File: src/rtl/control_sequencer.sv
// rtl/control_sequencer.sv - microcode sequencer driving all datapath control strobes of the 8-bit CPU
//
// Ports:
//   clk     system clock, all state changes on posedge
//   clr_n   asynchronous active-low reset; also forces every control output low
//   instr   instruction register contents, opcode = instr[7:4]
//   flag_c  registered carry flag, sampled in T2 of JC
//   flag_z  registered zero flag, sampled in T2 of JZ
//   hlt     halt strobe in HLT T2, then held high while halted
//   mi ri ro io ii ai ao eo su bi oi ce co j fi
//           datapath load/drive/ALU/PC control strobes
//   step    current T-state, for debug display
module control_sequencer #(
  parameter int MAX_STEPS    = 5,
  parameter bit FIXED_LENGTH = 1'b0
) (
  input  logic       clk,
  input  logic       clr_n,
  input  logic [7:0] instr,
  input  logic       flag_c,
  input  logic       flag_z,
  output logic       hlt,
  output logic       mi,
  output logic       ri,
  output logic       ro,
  output logic       io,
  output logic       ii,
  output logic       ai,
  output logic       ao,
  output logic       eo,
  output logic       su,
  output logic       bi,
  output logic       oi,
  output logic       ce,
  output logic       co,
  output logic       j,
  output logic       fi,
  output logic [2:0] step
);

  localparam logic [2:0] T0 = 3'd0;
  localparam logic [2:0] T1 = 3'd1;
  localparam logic [2:0] T2 = 3'd2;
  localparam logic [2:0] T3 = 3'd3;
  localparam logic [2:0] T4 = 3'd4;

  localparam logic [2:0] STEP_WRAP = 3'(MAX_STEPS - 1);

  localparam logic [3:0] OP_LDA = 4'h1;
  localparam logic [3:0] OP_ADD = 4'h2;
  localparam logic [3:0] OP_SUB = 4'h3;
  localparam logic [3:0] OP_STA = 4'h4;
  localparam logic [3:0] OP_LDI = 4'h5;
  localparam logic [3:0] OP_JMP = 4'h6;
  localparam logic [3:0] OP_JC  = 4'h7;
  localparam logic [3:0] OP_JZ  = 4'h8;
  localparam logic [3:0] OP_OUT = 4'hE;
  localparam logic [3:0] OP_HLT = 4'hF;

  logic [2:0] step_q;
  logic [2:0] step_nxt;
  logic [2:0] last_step;
  logic       halted_q;
  logic       halt_now;
  logic [3:0] opcode;

  assign opcode = instr[7:4];

  // The operand nibble only reaches the bus through the io strobe; it is
  // never decoded here.
  logic unused_operand;
  assign unused_operand = ^instr[3:0];

  assign halt_now = !halted_q && (step_q == T2) && (opcode == OP_HLT);

  always_comb begin
    last_step = T2;
    case (opcode)
      OP_LDA, OP_STA: last_step = T3;
      OP_ADD, OP_SUB: last_step = T4;
      default:        last_step = T2;
    endcase
  end

  always_comb begin
    step_nxt = step_q + 3'd1;
    if (halted_q || halt_now) begin
      step_nxt = step_q;
    end else if (FIXED_LENGTH) begin
      if (step_q == STEP_WRAP) step_nxt = T0;
    end else begin
      if (step_q == last_step) step_nxt = T0;
    end
  end

  always_ff @(posedge clk or negedge clr_n) begin
    if (!clr_n) begin
      step_q   <= T0;
      halted_q <= 1'b0;
    end else begin
      step_q <= step_nxt;
      if (halt_now) halted_q <= 1'b1;
    end
  end

  assign step = step_q;

  // Steps past an opcode's final step fall through every case below, so
  // the idle padding in fixed-length mode needs no extra logic.
  always_comb begin
    hlt = 1'b0; mi = 1'b0; ri = 1'b0; ro = 1'b0; io = 1'b0; ii = 1'b0;
    ai  = 1'b0; ao = 1'b0; eo = 1'b0; su = 1'b0; bi = 1'b0; oi = 1'b0;
    ce  = 1'b0; co = 1'b0; j  = 1'b0; fi = 1'b0;
    if (!clr_n) begin
      // reset gates the decode directly so controls drop without a clock
    end else if (halted_q) begin
      hlt = 1'b1;
    end else begin
      case (step_q)
        T0: begin co = 1'b1; mi = 1'b1; end
        T1: begin ro = 1'b1; ii = 1'b1; ce = 1'b1; end
        T2: begin
          case (opcode)
            OP_LDA, OP_ADD, OP_SUB, OP_STA: begin io = 1'b1; mi = 1'b1; end
            OP_LDI: begin io = 1'b1; ai = 1'b1; end
            OP_JMP: begin io = 1'b1; j = 1'b1; end
            OP_JC:  begin io = flag_c; j = flag_c; end
            OP_JZ:  begin io = flag_z; j = flag_z; end
            OP_OUT: begin ao = 1'b1; oi = 1'b1; end
            OP_HLT: hlt = 1'b1;
            default: ;
          endcase
        end
        T3: begin
          case (opcode)
            OP_LDA:         begin ro = 1'b1; ai = 1'b1; end
            OP_ADD, OP_SUB: begin ro = 1'b1; bi = 1'b1; end
            OP_STA:         begin ao = 1'b1; ri = 1'b1; end
            default: ;
          endcase
        end
        T4: begin
          case (opcode)
            OP_ADD: begin eo = 1'b1; ai = 1'b1; fi = 1'b1; end
            OP_SUB: begin eo = 1'b1; ai = 1'b1; fi = 1'b1; su = 1'b1; end
            default: ;
          endcase
        end
        default: ;
      endcase
    end
  end

endmodule

File: config.mk
export PLATFORM = ihp-sg13g2
export DESIGN_NAME = control_sequencer
export DESIGN_NICKNAME = d
export VERILOG_FILES = /design/src/rtl/control_sequencer.sv
export SDC_FILE = /design/constraint.sdc
export NUM_CORES = 1
export LEC_CHECK = 0
export ABC_AREA = 0
export BUFFER_PORTS_ARGS = -buffer_cell sg13g2_buf_2
export CORE_AREA = 20 20 83 86
export DETAILED_ROUTE_END_ITERATION = 12
export DIE_AREA = 0 0 103 106
export RECOVER_POWER = 25
export SYNTH_ARGS = -nofsm -noshare
export SYNTH_HDL_FRONTEND = slang
export SYNTH_SLANG_ARGS = --single-unit
File: constraint.sdc
create_clock -name clk -period 1.2 [get_ports clk]
set_input_delay 0.12 -clock clk [delete_from_list [all_inputs] [get_ports clk]]
set_output_delay 0.12 -clock clk [all_outputs]
set_load 0.01 [all_outputs]
==> impl_metrics.toml <==
[final_layout]
finalInstanceArea_sq_um = 1277
areaGrowthSynthToFinish_pct = 18.72
nets = 133
finish.utilization_pct = 33.85
diodes = 0
drive_above_1_share_pct = 26.05
final-instance-count-excl-fill = 119

[floorplan]
start_util_pct = 28.51
die_w_um = 103
io_pins = 31
tap_cells = 0
row_count = 16
die_h_um = 106
die-area_sq_um = 10920
core-area_sq_um = 3774

[yosys]
synth_top_area_share_pct = 18.21
yosysTopAreaCell = "dfrbpq_1"
synth-seq-cells = 4
yosysMostFrequentCell = "nor3_1"
yosysSeqAreaShare_pct = 18.21
synth_fp_nets = 100
synth_area_per_cell_sq_um = 12.23
netlist-cell-type-count = 29
synthFlopType = "dfrbpq_1"
yosysWarnings = 1
synthTopCellsByCount = "nor3_1, a21oi_1, nand2_1, inv_1, nand2b_1"
syn_area_sq_um = 1076
netlist_instances = 88
ys_top_cells_by_area = "dfrbpq_1, nor3_1, a21oi_1, xnor2_1, nand2_1"

[clocking]
cts_hold_buf = 0
htree_levels = 1
cts_setup_buffers = 0
insertion_delay_ns = 0.13
cts_buffers = 3
cts.clk_slew.worst_paths_ns = 0.03
root_buffer = "buf_2"
cts_tree = "built"
ctsResizeCount = 0
cts_buffer_depth = 2
cts_sinks = 4

[routing]
via_per_inst = 5.555
first_pass_iters = 4
drt_wl_total_mm = 2.733
vias = 661
wl_per_cell_um = 22.97
drc = 0
drt-initial-drc-count = 50
postRouteAntennaNets = 0

[status]
status = "complete, no violations"

[sta]
fin_crit_sh_pct = 92.47
fin_crit_ns = 1.110
max_slew_margin_pct = 92.39
tns_ns = 0
setup_viol_count_final = 0
fanout_violations = 0
rsz0062_at_grt = "no"
skew_ns = 0.0009359
hold_viol = 0
worst_pin_slew_ns = 0.1909
slew_viol_final = 0
setup_slack_ns = 0.09040
fmax_mhz = 901.2

[critical_path]
slowest_stage = "dfrbpq_1"
start_kind = "flop"
endpoint_kind = "output port"
critPathMaxFanout = 7
critical_path_class = "flop to output port"
max_stage_delay_ns = 0.18
required_ns = 1.08
crit_chain = "nand2b_2 > nor3_2 > nand2_1 > nor3_1 > buf_2"
critPathArrivalTime_ns = 0.99

[global_route]
overflow = 0
grt_usage_pct = 3.478
antenna_found_initial = 0
grt_pass1_vias = 696
grt_max_degree = 9
grt_pass1_wl_mm = 4.269

[power_and_ir_drop]
ir_drop_v = 0.002820
cellLeakagePower_nw = 159.0
p_per_area_nw_per_um2 = 722.9

[placement]
post-place-cells = 116
placed_area_sq_um = 1256
place_ws_ns = 0.1468
io_buffers = 26
gp_congestion = 0.5101
hpwl_mm = 2.292

[min_path]
min_path_type = "input pin to async pin"

[job]
drv_cap = 0
-- per-layer routing --
metal | vias up | track usage [%] | routed length, um
Metal3 | 8 | 4.674 | 1092
Metal1 | 365 | - | -
Metal5 | - | 0 | 0
Metal4 | 0 | 0 | 35
Metal2 | 288 | 10.07 | 1606
-- registers in the layout (all words and copies together) (netlist names) --
register / count
halted_q: 1
step: 3
-- metrics by stage --
stage | hold WS [ns] | total power [W]
floorplan | 0.2170 | 0.0007486
global placement | 0.3423 | 0.0008393
detailed placement | 0.3521 | 0.0008573
CTS | 0.2112 | 0.0009403
global route | 0.2844 | 0.001003
finish | 0.2807 | 0.0009234
-- kinds of logic (layout without fill, tap and decap cells) --
logic type             Yosys count  in the layout  share of synthesized area, %
AND/OR/NAND/NOR                 46             46                         40.98
AO/OA/AOI/OAI                   16             16                         15.18
buffers and inverters           15             46                         15.85
XOR/XNOR                         6              6                         8.094
flip-flops                       4              4                         18.21
multiplexers                     1              1                         1.686
-- worst max-delay path, delay by kind of cell (launching register included) --
kind	cells	cell delay (ns)
simple gates	4	0.57
flops	1	0.18
buf+inv	1	0.11
-- layout make-up --
class	instances	area [sq um]
sequential	4	196.0
inverter	6	32.66
timing repair buffer	37	312.1
clock buffer	3	27.22
fill	271	2497
multi-input combinational	69	709.4
-- final timing paths --
check	startpoint	to	slack, ns	cells past startpoint
worst min-delay path	clr_n	step[2]$_DFFE_PN0N_	0.28	1
worst max-delay path	halted_q$_DFFE_PN0P_	oi	0.09	5
max in group asynchronous	clr_n	halted_q$_DFFE_PN0P_	0.90	1
worst max register to register	step[0]$_DFFE_PN0N_	step[2]$_DFFE_PN0N_	0.26	5
min in group clk	instr[5]	halted_q$_DFFE_PN0P_	0.37	4
worst min register to register	step[0]$_DFFE_PN0N_	step[0]$_DFFE_PN0N_	0.45	2
-- cells in the final DEF (no fill, tap or decap) --
| cell type | netlist | final |
|---|---|---|
| o21ai_1 | 4 | 4 |
| nand2b_2 | 2 | 2 |
| xnor2_1 | 4 | 4 |
| or3_1 | 1 | 1 |
| a21oi_1 | 8 | 8 |
| nor3_1 | 9 | 9 |
| a21o_1 | 2 | 2 |
| nor4_1 | 4 | 4 |
| dfrbpq_1 | 4 | 4 |
| nor2_2 | 1 | 1 |
| buf_1 | 3 | 13 |
| mux2_1 | 1 | 1 |
| nor2b_1 | 1 | 1 |
| or2_1 | 4 | 4 |
| a221oi_1 | 2 | 2 |
| and2_1 | 3 | 3 |
| xor2_1 | 2 | 2 |
| nand4_1 | 3 | 3 |
| nand2b_1 | 5 | 5 |
| nand2_1 | 7 | 7 |
| buf_2 | 2 | 27 |
| nand3b_1 | 1 | 1 |
| nand3_1 | 2 | 2 |
| nor2_1 | 2 | 2 |
| nor3_2 | 1 | 1 |
| inv_1 | 6 | 6 |
-- report_power, final --
part           internal, W  switching (W)
sequential        0.000278      0.0000574
combinational     0.000231       0.000277
clock            0.0000486      0.0000307
total             0.000558       0.000365
Power figures use the tool's default switching activity.
